--- config.mk ---
export PLATFORM = ihp-sg13g2
export DESIGN_NAME = data_register_arbiter
export DESIGN_NICKNAME = d
export VERILOG_FILES = /design/src/rtl/data_register_arbiter.sv
export SDC_FILE = /design/constraint.sdc
export NUM_CORES = 1
export LEC_CHECK = 0
export ABC_AREA = 1
export BUFFER_PORTS_ARGS = -buffer_cell sg13g2_buf_2
export CAP_MARGIN = 20
export CORE_ASPECT_RATIO = 1.25
export CORE_UTILIZATION = 54
export CTS_CLUSTER_DIAMETER = 40
export DETAILED_ROUTE_END_ITERATION = 10
export PLACE_DENSITY = 0.94
export SYNTH_ARGS = -nofsm -noshare
export SYNTH_HDL_FRONTEND = slang
export SYNTH_SLANG_ARGS = --single-unit
--- constraint.sdc ---
create_clock -name clock -period 1.53 [get_ports clock]
set_input_delay 0.0765 -clock clock [delete_from_list [all_inputs] [get_ports clock]]
set_output_delay 0.0765 -clock clock [all_outputs]
set_load 0.01 [all_outputs]
--- src/rtl/data_register_arbiter.sv ---
// data_register_arbiter
//   Two-requester round-robin arbiter and sequencer in front of a single-port
//   data register storage array. Each transaction takes IDLE -> ACCESS ->
//   RESPOND; the winner gets a one-cycle ack in RESPOND and, for reads, its
//   rdata register is loaded from the storage's asynchronous read port.
//
// Ports
//   clock, reset            rising-edge clock, synchronous active-high reset
//   reqN/weN/addrN/wdataN   requester N command, held stable until ackN
//   ackN, rdataN            requester N completion pulse and read result
//   mem_*                   storage port (enable, addresses, write/read data)
//   busy                    high while a transaction is in flight
//   grant_id                current or most recent winner
module data_register_arbiter #(
  parameter int ADDR_WIDTH = 8,
  parameter int DATA_WIDTH = 8
) (
  input  logic                  clock,
  input  logic                  reset,
  input  logic                  req0,
  input  logic                  we0,
  input  logic [ADDR_WIDTH-1:0] addr0,
  input  logic [DATA_WIDTH-1:0] wdata0,
  output logic                  ack0,
  output logic [DATA_WIDTH-1:0] rdata0,
  input  logic                  req1,
  input  logic                  we1,
  input  logic [ADDR_WIDTH-1:0] addr1,
  input  logic [DATA_WIDTH-1:0] wdata1,
  output logic                  ack1,
  output logic [DATA_WIDTH-1:0] rdata1,
  output logic                  mem_enable_write,
  output logic [ADDR_WIDTH-1:0] mem_write_addr,
  output logic [ADDR_WIDTH-1:0] mem_read_addr,
  output logic [DATA_WIDTH-1:0] mem_write_data,
  input  logic [DATA_WIDTH-1:0] mem_read_data,
  output logic                  busy,
  output logic                  grant_id
);

  typedef enum logic [1:0] {
    IDLE    = 2'd0,
    ACCESS  = 2'd1,
    RESPOND = 2'd2
  } state_e;

  state_e                state_q, state_d;
  logic                  last_grant_q, last_grant_d;
  logic                  grant_id_q, grant_id_d;
  logic                  mem_we_q, mem_we_d;
  logic [ADDR_WIDTH-1:0] mem_addr_q, mem_addr_d;
  logic [DATA_WIDTH-1:0] mem_wdata_q, mem_wdata_d;
  logic                  ack0_q, ack0_d;
  logic                  ack1_q, ack1_d;
  logic [DATA_WIDTH-1:0] rdata0_q, rdata0_d;
  logic [DATA_WIDTH-1:0] rdata1_q, rdata1_d;
  logic                  busy_q, busy_d;
  logic                  win;

  always_comb begin
    state_d      = state_q;
    last_grant_d = last_grant_q;
    grant_id_d   = grant_id_q;
    mem_we_d     = 1'b0;
    mem_addr_d   = mem_addr_q;
    mem_wdata_d  = mem_wdata_q;
    ack0_d       = 1'b0;
    ack1_d       = 1'b0;
    rdata0_d     = rdata0_q;
    rdata1_d     = rdata1_q;
    busy_d       = busy_q;
    win          = 1'b0;

    unique case (state_q)
      IDLE: begin
        if (req0 || req1) begin
          // A lone request wins outright; under contention the requester
          // that did not win last time is served.
          win          = (req0 && req1) ? ~last_grant_q : req1;
          state_d      = ACCESS;
          busy_d       = 1'b1;
          grant_id_d   = win;
          last_grant_d = win;
          mem_we_d     = win ? we1 : we0;
          mem_addr_d   = win ? addr1 : addr0;
          mem_wdata_d  = win ? wdata1 : wdata0;
        end
      end
      ACCESS: begin
        state_d = RESPOND;
        // The write enable register doubles as the latched command type:
        // it is only ever high during ACCESS and only for writes.
        if (!mem_we_q) begin
          if (grant_id_q) rdata1_d = mem_read_data;
          else            rdata0_d = mem_read_data;
        end
        ack0_d = ~grant_id_q;
        ack1_d = grant_id_q;
      end
      RESPOND: begin
        state_d = IDLE;
        busy_d  = 1'b0;
      end
      default: begin
        state_d = IDLE;
        busy_d  = 1'b0;
      end
    endcase
  end

  always_ff @(posedge clock) begin
    if (reset) begin
      state_q      <= IDLE;
      last_grant_q <= 1'b1;
      grant_id_q   <= 1'b0;
      mem_we_q     <= 1'b0;
      mem_addr_q   <= '0;
      mem_wdata_q  <= '0;
      ack0_q       <= 1'b0;
      ack1_q       <= 1'b0;
      rdata0_q     <= '0;
      rdata1_q     <= '0;
      busy_q       <= 1'b0;
    end else begin
      state_q      <= state_d;
      last_grant_q <= last_grant_d;
      grant_id_q   <= grant_id_d;
      mem_we_q     <= mem_we_d;
      mem_addr_q   <= mem_addr_d;
      mem_wdata_q  <= mem_wdata_d;
      ack0_q       <= ack0_d;
      ack1_q       <= ack1_d;
      rdata0_q     <= rdata0_d;
      rdata1_q     <= rdata1_d;
      busy_q       <= busy_d;
    end
  end

  assign ack0             = ack0_q;
  assign ack1             = ack1_q;
  assign rdata0           = rdata0_q;
  assign rdata1           = rdata1_q;
  assign mem_enable_write = mem_we_q;
  assign mem_write_addr   = mem_addr_q;
  assign mem_read_addr    = mem_addr_q;
  assign mem_write_data   = mem_wdata_q;
  assign busy             = busy_q;
  assign grant_id         = grant_id_q;

endmodule
==> results.ini, run 1 <==
[synthesis]
synth-seq-area-share=0.491
synth_warnings=1
cell_area_after_synthesis_um2=3990
syn_inst=267
synth.lib_cells_used.distinct=22
ys_ff_latch=40
postSynthAreaPerCell_um2=15.0

[sta]
finalCriticalPeriod_ns=1.17
max_clock_freq_mhz=852
finClkSkew_ns=0.00272
layout_worst_path_cycle_share=0.767
rsz0062_at_grt=no
report.final.slew_viol_count=0
timing_hold_violations_final=0
worst_slew_margin_rel=0.878
timing_worst_slew_pin_value_ns=0.307
setup_tns_ns=0
timing.final.setup_violations=0
drv_fanout=0

[drt]
detail_route.drc_violations=0
routed_via_density=4.95
detail_route.wl_per_cell_um=20.6
count_of_antenna_violating_nets_left_after_detailed_routing=0
first_iter_violations=144
routed_wirelength_um=8320
drt_first_pass_iters=4
via_count=2001

[min_path]
timing.hold.worst_endpoint=mem_enable_write$_SDFF_PP0_
worst_hold_path.num_cells=3
start_point_of_the_worst_min_delay_path=we1
hold_class=in2reg

[placed_design]
dp_cells=394
buffer_ports.inserted=90
place.detailed.hpwl_um=6930
gp_weighted_congestion=0.533

[setup_path]
r2r_slack_ns=0.52
cp_slowest_stage_delay_ns=0.36
endpoint_kind=register
critical_path_required_ns=1.63
critPathArrivalTime_ns=1.27
timing.setup.critical_path_class=in2reg
rr_worst_depth=5
crit-reg2reg-launch=state_q[1]$_SDFFE_PP0P_
worst_path_max_delay_cell=sg13g2_dlygate4sd3_1
worstPathMaxFanout=8
setup.worst_path.start_class=primary input
r2r_end=rdata1[2]$_SDFFE_PP0P_
worstPathCellList=dlygate4sd3_1, buf_2, inv_1, buf_1, nand3_1, nand2_1, nor2b_1

[clocking]
cts_buffers=9
clock_sinks=40
clkTransAtPathRegs_ns=0.04
ctsRootBufferMaster=sg13g2_buf_4
insertion_delay_ns=0.22
maximum_level_of_the_cts_h_tree=3
cts_tree=done
postCtsSetupRepairBufs=0
hold_buffers=1
ctsLongestPathBuffers=2
post_cts_resize_count=0

[global_route]
grt_overflow=0
grt_antenna_before_repair=0
grt_pass1_wl_um=13300
pin_count_of_the_biggest_net_entering_global_routing=9
track_usage=0.0830
grt_pass1_vias=2011

[cells_and_area]
mostFrequentLayoutCells=90 x sg13g2_buf_2, 61 x sg13g2_nand2_1, 40 x sg13g2_dfrbpq_1, 40 x sg13g2_tiehi, 30 x sg13g2_nand3_1
finish.cell_count_without_fillers=404
diodes=0
synthToLayoutAreaGrowth_pct=28.5
mostFrequentLayoutCell=sg13g2_buf_2
final_layout_size_suffix_gt1_frac=0.337
fin_nets=452
final_core_util=0.711

[floorplan]
nWellTaps=0
floorplan.die_area_um2=14700
initial_core_util=0.553
design.portCount=91
overall_die_height_um=131
fp.coreArea_um2=7210
site_row_count=25
floorplan.die.width_um=112

[outcome]
status=finished, final reports clean

[job]
maxCapViolations=0

[pwr]
power.density_nw_per_um2=469
ir_worst_vdd_mv=5.29
p_leak_nw=162

==> how the worst max path moves through the flow <==
stage	endpoint	slack, ns	cells past startpoint	from
floorplan	mem_read_addr[0]$_SDFFE_PP0P_	0.71	7	state_q[1]$_SDFFE_PP0P_
global placement	mem_read_addr[4]$_SDFFE_PP0P_	0.57	7	state_q[1]$_SDFFE_PP0P_
detailed placement	mem_read_addr[6]$_SDFFE_PP0P_	0.53	6	reset
CTS	mem_read_addr[6]$_SDFFE_PP0P_	0.37	7	reset
global route	mem_read_addr[5]$_SDFFE_PP0P_	0.27	7	reset
finish	mem_read_addr[5]$_SDFFE_PP0P_	0.36	7	reset
==> cells by family after synthesis <==
family                 Yosys count  share of synthesized area
other                            1                    0.00182
AND/OR/NAND/NOR                158                      0.333
buffers and inverters           38                     0.0895
AO/OA/AOI/OAI                   30                     0.0845
flip-flops                      40                      0.491
==> per-stage QoR <==
stage	setup slack [ns]	total power [mW]	cell area (um2)	hold slack, ns
final	0.357	2.41	5130	0.0380
after global routing	0.272	2.52	5130	0.0211
after CTS	0.373	2.42	5130	0.0231
after detailed placement	0.527	1.98	4980	0.211
after global placement	0.571	1.97	4980	0.206
after floorplan	0.705	1.84	4270	0.126
==> cells in the mapped netlist, drive strengths merged <==
library cell	n	area share
nand2	73	0.14
nand3	30	0.068
nor3	2	0.0064
and2	2	0.0045
inv	15	0.024
o21ai	11	0.025
nor2b	21	0.055
a21oi	19	0.060
dfrbpq	40	0.49
buf	23	0.066
tiehi	1	0.0018
nor2	30	0.055
==> where the power goes <==
part	internal [mW]	total (mW)	switching, mW
registers	1.53	1.57	0.0409
logic	0.182	0.404	0.222
clock network	0.215	0.435	0.219
==> routing by layer <==
layer   vias up  routed length [um]  GRT usage
Metal1     1104                   -          -
Metal2      863                4660      0.226
Metal3       34                3450      0.118
Metal4        0                 206          0
Metal5        -                   0          0
==> critical path, delay by kind of cell <==
kind / cells / cell delay (ns)
buf+inv: 4 / 0.69
simple gates: 3 / 0.51
==> cell type report <==
type | count | area (um2)
fill | 343 | 2080
sequential | 40 | 1960
multi-input combinational | 188 | 1670
timing repair buffer | 112 | 985
tie | 40 | 290
clock buffer | 9 | 131
inverter | 15 | 94.3
==> flip-flops by register name, indices dropped and copies added, names as in the netlist <==
register,flops
rdata1,8
state_q,2
mem_write_data,8
mem_read_addr,8
rdata0,8
busy,1
last_grant_q,1
mem_enable_write,1
ack1,1
ack0,1
grant_id,1
No activity file was read; power rests on OpenSTA's default activity.
==> run 2: changes to the inputs <==
- CORE_UTILIZATION: 54 -> 46
- PLACE_DENSITY: 0.94 -> 0.86
- clock period: 1.53 -> 1 ns (I/O delays scaled with it)
==> run 2 against run 1 <==
Against the previous run: global-route usage fell by 1.2 points; worst hold slack improved by 0.023 ns; cell count rose by 2.0%.
==> results.ini, run 2 (synthesis results as in run 1) <==
[sta]
rsz0062_at_grt=no
finalCriticalPeriod_ns=0.922
max_clock_freq_mhz=1080
finClkSkew_ns=0.00273  ; +0.0000113 ns
worst_slew_margin_rel=0.913  ; +0.0351
report.final.slew_viol_count=0  ; unchanged
setup_tns_ns=0  ; unchanged
timing.final.setup_violations=0  ; unchanged
timing_worst_slew_pin_value_ns=0.219  ; -0.0880 ns
timing_hold_violations_final=0  ; unchanged
layout_worst_path_cycle_share=0.922
drv_fanout=0  ; unchanged

[setup_path]
setup.worst_path.start_class=register
endpoint_kind=register
critPathArrivalTime_ns=1.04  ; -0.23 ns
timing.setup.critical_path_class=reg2reg
critical_path_required_ns=1.12  ; -0.51 ns
worstPathMaxFanout=8  ; unchanged

[global_route]
grt_pass1_vias=2059  ; +2.4%
track_usage=0.0709  ; -0.0121
grt_antenna_before_repair=0  ; unchanged
grt_overflow=0  ; unchanged
pin_count_of_the_biggest_net_entering_global_routing=9  ; unchanged
grt_pass1_wl_um=12900  ; -2.8%

[drt]
detail_route.drc_violations=0  ; unchanged
count_of_antenna_violating_nets_left_after_detailed_routing=0  ; unchanged
routed_via_density=4.77  ; -3.7%
routed_wirelength_um=8190  ; -1.5%
drt_first_pass_iters=4  ; unchanged
detail_route.wl_per_cell_um=19.9  ; -3.4%
via_count=1965  ; -1.8%
first_iter_violations=110  ; -24%

[pwr]
power.density_nw_per_um2=708  ; +51%
ir_worst_vdd_mv=13.1  ; +150%
clock_power_share=0.183  ; +0.002
share_seq_of_total_power=0.645  ; -0.006
switching_share=0.201  ; about the same
p_leak_nw=228  ; +41%
internal_power_mw=2.96  ; +54%
net-switching-power_uw=744  ; +54%
power_frac_comb=0.172  ; +0.004

[min_path]
hold_class=in2reg

[job]
maxCapViolations=0  ; unchanged

[cells_and_area]
post-route-cell-area_um2=5230  ; +2.1%
diodes=0  ; unchanged
final_layout_size_suffix_gt1_frac=0.354  ; +0.0177
mostFrequentLayoutCell=sg13g2_buf_2
multi_input_comb_area_um2=1670  ; unchanged
fin_nets=460  ; +1.8%
layout.filler_cells=485  ; +41%
mostFrequentLayoutCells=97 x sg13g2_buf_2, 61 x sg13g2_nand2_1, 40 x sg13g2_dfrbpq_1, 40 x sg13g2_tiehi, 30 x sg13g2_nand3_1
sequential_cell_area_um2=1960  ; unchanged
synthToLayoutAreaGrowth_pct=31.1

[placed_design]
placedInstanceArea_um2=5030  ; +0.91%
buffer_ports.inserted=90  ; unchanged
place.detailed.hpwl_um=6800  ; -1.9%
gp_weighted_congestion=0.539  ; +1.2%

[floorplan]
nWellTaps=0  ; unchanged
site_row_count=27  ; +8.0%
overall_die_height_um=139  ; +6.1%
floorplan.die_area_um2=16500  ; +12%
design.portCount=91  ; unchanged
floorplan.die.width_um=118  ; +5.7%
initial_core_util=0.471  ; -0.0825
fp.coreArea_um2=8480  ; +18%

[clocking]
ctsLongestPathBuffers=2  ; unchanged
insertion_delay_ns=0.23  ; about the same
ctsRootBufferMaster=sg13g2_buf_4
clock_sinks=40  ; unchanged
maximum_level_of_the_cts_h_tree=3  ; unchanged
cts_tree=done
clkTransAtPathRegs_ns=0.04  ; about the same
cts_buffers=9  ; unchanged

[outcome]
status=finished, final reports clean

run 2: final cells by class:
class,instances,share of cell area
Multi-Input combinational cell,188,0.319
Timing Repair Buffer,120,0.208
Inverter,15,0.0184
Sequential cell,40,0.374
Clock buffer,9,0.0250
Tie cell,40,0.0555
run 2: final timing paths:
| kind | startpoint | to | slack (ns) | cells past startpoint |
|---|---|---|---|---|
| setup / recovery | state_q[1]$_SDFFE_PP0P_ | mem_read_addr[6]$_SDFFE_PP0P_ | 0.08 | 7 |
| hold / removal | wdata0[5] | mem_write_data[5]$_SDFFE_PP0P_ | 0.06 | 4 |
| setup reg to reg | state_q[1]$_SDFFE_PP0P_ | mem_read_addr[6]$_SDFFE_PP0P_ | 0.08 | 7 |
| hold reg to reg | rdata1[1]$_SDFFE_PP0P_ | rdata1[1]$_SDFFE_PP0P_ | 0.29 | 2 |
run 2: per-stage QoR:
| step | std cells | setup slack [ns] | utilization | total power, mW | hold slack (ns) |
|---|---|---|---|---|---|
| after floorplan | 306 | 0.175 | - | 2.81 | 0.0999 |
| after global placement | 397 | 0.114 | 0.593 | 3.03 | 0.190 |
| after detailed placement | 397 | 0.0816 | 0.593 | 3.04 | 0.194 |
| after CTS | 409 | 0.0326 | 0.614 | 3.73 | 0.0539 |
| after global routing | 412 | 0.0150 | 0.617 | 3.88 | 0.0523 |
| final | 412 | 0.0777 | 0.617 | 3.71 | 0.0606 |
run 2: timing repair:
action,4_1_cts,5_1_grt
hold buffers,3,0
endpoints found under the hold margin,2,0
setup endpoints to repair,0,18
resized for setup,0,3
setup buffers,0,3
run 2: routing by layer:
| layer | wire length [um] | track usage | vias to the layer above |
|---|---|---|---|
| Metal1 | - | - | 1119 |
| Metal2 | 4470 | 0.184 | 821 |
| Metal3 | 3590 | 0.109 | 25 |
| Metal4 | 132 | 0 | 0 |
| Metal5 | 0 | 0 | - |
run 2: power by group through the flow:
stage          logic, mW  clock network (mW)  registers, mW
2_1_floorplan      0.381                   0           2.43
3_3_place_gp       0.612                   0           2.42
3_5_place_dp       0.625                   0           2.42
4_1_cts            0.635               0.705           2.39
5_1_grt            0.710               0.763           2.40
6_report           0.638               0.677           2.39
run 2: critical path, cell delays in order, from the launching register on:
cell and delay (ns):
sg13g2_dfrbpq_1 0.23, sg13g2_inv_4 0.04, sg13g2_nand2_2 0.06, sg13g2_nor2_2 0.15, sg13g2_buf_1 0.16, sg13g2_nand2_1 0.08
sg13g2_nor2b_1 0.07, sg13g2_nor2b_1 0.04
==> run 3: changes to the inputs <==
- CORE_ASPECT_RATIO: 1.25 -> 2
==> run 3 against run 2 <==
Against the previous run: routed wire length rose by 7.3%; count of clock-buffer cells in the layout did not move; fmax down 0.36%; die area grew 2.2%; non-clock buffer count is 7 higher; sequential power is essentially flat; worst hold slack lost 0.045 ns; worst setup slack worse by 0.0033 ns; largest power group unchanged; total power rose by 0.34%; register-to-register slack hardly changed; clock skew about the same.
==> results.ini, run 3 (synthesis results as in run 1) <==
[cells_and_area]
layout.filler_cells=468  ; -3.5%
mostFrequentLayoutCells=96 x sg13g2_buf_2, 61 x sg13g2_nand2_1, 40 x sg13g2_dfrbpq_1, 40 x sg13g2_tiehi, 30 x sg13g2_nand3_1
post-route-cell-area_um2=5300  ; +1.2%
sequential_cell_area_um2=1960  ; unchanged
finish.cell_count_without_fillers=419  ; +1.7%
mostFrequentLayoutCell=sg13g2_buf_2
diodes=0  ; unchanged
final_layout_size_suffix_gt1_frac=0.346  ; -0.00831
synthToLayoutAreaGrowth_pct=32.7
multi_input_comb_area_um2=1670  ; unchanged
fin_nets=467  ; +1.5%

[sta]
layout_worst_path_cycle_share=0.926  ; +0.00330
worst_slew_margin_rel=0.913  ; about the same
finalCriticalPeriod_ns=0.926  ; +0.00330 ns
setup_tns_ns=0  ; unchanged
holdWs_ns=0.0161  ; -0.0445 ns
rsz0062_at_grt=yes
report.final.slew_viol_count=0  ; unchanged
timing_hold_violations_final=0  ; unchanged
finClkSkew_ns=0.00318  ; +0.000445 ns
timing.final.setup_violations=0  ; unchanged
drv_fanout=0  ; unchanged
timing_worst_slew_pin_value_ns=0.218  ; -0.00105 ns
setup_slack_ns=0.0744  ; -0.00330 ns
max_clock_freq_mhz=1080  ; -0.36%

[placed_design]
place.detailed.hpwl_um=7320  ; +7.6%
placedInstanceArea_um2=5090  ; +1.3%
gp_weighted_congestion=0.531  ; -1.4%
dp_worst_slack_ns=0.0472  ; -0.0344 ns
dp_cells=405  ; +2.0%
buffer_ports.inserted=90  ; unchanged

[drt]
count_of_antenna_violating_nets_left_after_detailed_routing=0  ; unchanged
routed_wirelength_um=8790  ; +7.3%
metal2_length_um=5360  ; +20%
detail_route.wl_per_cell_um=21.0  ; +5.5%
drt_first_pass_iters=4  ; unchanged
detailroute.wirelength.metal4_um=176  ; +33%
routed_via_density=4.94  ; +3.5%
via_count=2068  ; +5.2%
detail_route.drc_violations=0  ; unchanged
wl_metal3_um=3260  ; -9.4%
first_iter_violations=98  ; -11%

[floorplan]
design.portCount=91  ; unchanged
initial_core_util=0.476  ; +0.00479
floorplan.die.width_um=101  ; -15%
nWellTaps=0  ; unchanged
fp.coreArea_um2=8390  ; -1.0%
overall_die_height_um=167  ; +20%
site_row_count=34  ; +26%
floorplan.die_area_um2=16800  ; +2.2%

[clocking]
maximum_level_of_the_cts_h_tree=3  ; unchanged
insertion_delay_ns=0.22  ; about the same
ctsLongestPathBuffers=2  ; unchanged
clkTransAtPathRegs_ns=0.04  ; about the same
cts_tree=done
ctsRootBufferMaster=sg13g2_buf_4
clock_sinks=40  ; unchanged
cts_buffers=9  ; unchanged

[pwr]
ir_worst_vdd_mv=7.06  ; -46%
power.density_nw_per_um2=702  ; -0.87%
p_leak_nw=220  ; -3.4%

[setup_path]
crit_buf_inv=2  ; unchanged
path_delay_family=simple AND/OR/NAND/NOR gates
r2r_slack_ns=0.07  ; about the same
worstPathCellList=inv_4, nand2_2, nor2_2, buf_2, nand2_1, nor2b_1, nor2b_1
cp_slowest_stage_delay_ns=0.22  ; about the same
crit_start=state_q[1]$_SDFFE_PP0P_
critPathArrivalTime_ns=1.03  ; about the same
endpoint_kind=register
worstPathMaxFanout=8  ; unchanged
worst_path_max_delay_cell=sg13g2_dfrbpq_1
timing.setup.critical_path_class=reg2reg
critical_path_cell_count=7  ; unchanged
r2r_end=mem_read_addr[5]$_SDFFE_PP0P_
critical_path_required_ns=1.11  ; about the same
crit-reg2reg-launch=state_q[1]$_SDFFE_PP0P_
setup.worst_path.start_class=register
critical-path-top-cell-by-count=sg13g2_nor2b_1
rr_worst_depth=7  ; unchanged

[global_route]
track_usage=0.0737  ; +0.00287
pin_count_of_the_biggest_net_entering_global_routing=9  ; unchanged
grt_antenna_before_repair=0  ; unchanged
grt_pass1_vias=1998  ; -3.0%
grt_pass1_wl_um=13400  ; +3.2%
grt_overflow=0  ; unchanged

[min_path]
worst_hold_path.num_cells=3  ; -1
start_point_of_the_worst_min_delay_path=we0
hold_class=in2reg
timing.hold.worst_endpoint=mem_enable_write$_SDFF_PP0_

[job]
maxCapViolations=0  ; unchanged

[outcome]
status=finished, final reports clean

## run 3: changes by cell type in the layout (fill, tap and decap cells not counted), sizes merged
| cell | before | now |
|---|---|---|
| buf | 126 | 133 |
## run 3: per-layer routing
layer / GRT usage / share of wire
Metal2: 0.223 / 0.61
Metal3: 0.0909 / 0.37
Metal4: 0 / 0.020
Metal5: 0 / 0
## run 3: repair_timing
action                     4_1_cts  5_1_grt
gates resized for setup          0        3
hold endpoints to repair         2        0
setup endpoints to repair        0        5
hold buffers                     3        0
setup buffers                    0        2
## run 3: per-stage QoR
step	total power [mW]	utilization
final	3.72	0.631
after global placement	3.04	0.606
after global routing	3.88	0.631
after floorplan	2.81	-
after CTS	3.74	0.628
after detailed placement	3.06	0.607
## run 3: layout make-up
cell class / instances / share of cell area
Multi-Input combinational cell: 188 / 0.315
Tie cell: 40 / 0.0548
Timing Repair Buffer: 127 / 0.218
Inverter: 15 / 0.0178
Clock buffer: 9 / 0.0247
Sequential cell: 40 / 0.370
## run 3: worst register-to-register path: stages, from the launching register on
cell and delay, ns:
sg13g2_dfrbpq_1 0.22, sg13g2_inv_4 0.04, sg13g2_nand2_2 0.05, sg13g2_nor2_2 0.16
sg13g2_buf_2 0.16, sg13g2_nand2_1 0.06, sg13g2_nor2b_1 0.08, sg13g2_nor2b_1 0.05
## run 3: worst max-delay path by stage
| stage | to | slack, ns |
|---|---|---|
| after floorplan | mem_read_addr[0]$_SDFFE_PP0P_ | 0.18 |
| after global placement | mem_read_addr[4]$_SDFFE_PP0P_ | 0.1 |
| after detailed placement | mem_read_addr[2]$_SDFFE_PP0P_ | 0.05 |
| after CTS | mem_read_addr[2]$_SDFFE_PP0P_ | 0.03 |
| after global routing | mem_write_data[6]$_SDFFE_PP0P_ | -0.001 |
| final | mem_read_addr[5]$_SDFFE_PP0P_ | 0.07 |
## run 3: report_power, final
group | switching, mW | total (mW) | internal, mW
Sequential | 0.0617 | 2.40 | 2.33
Combinational | 0.351 | 0.662 | 0.311
Clock | 0.331 | 0.661 | 0.329
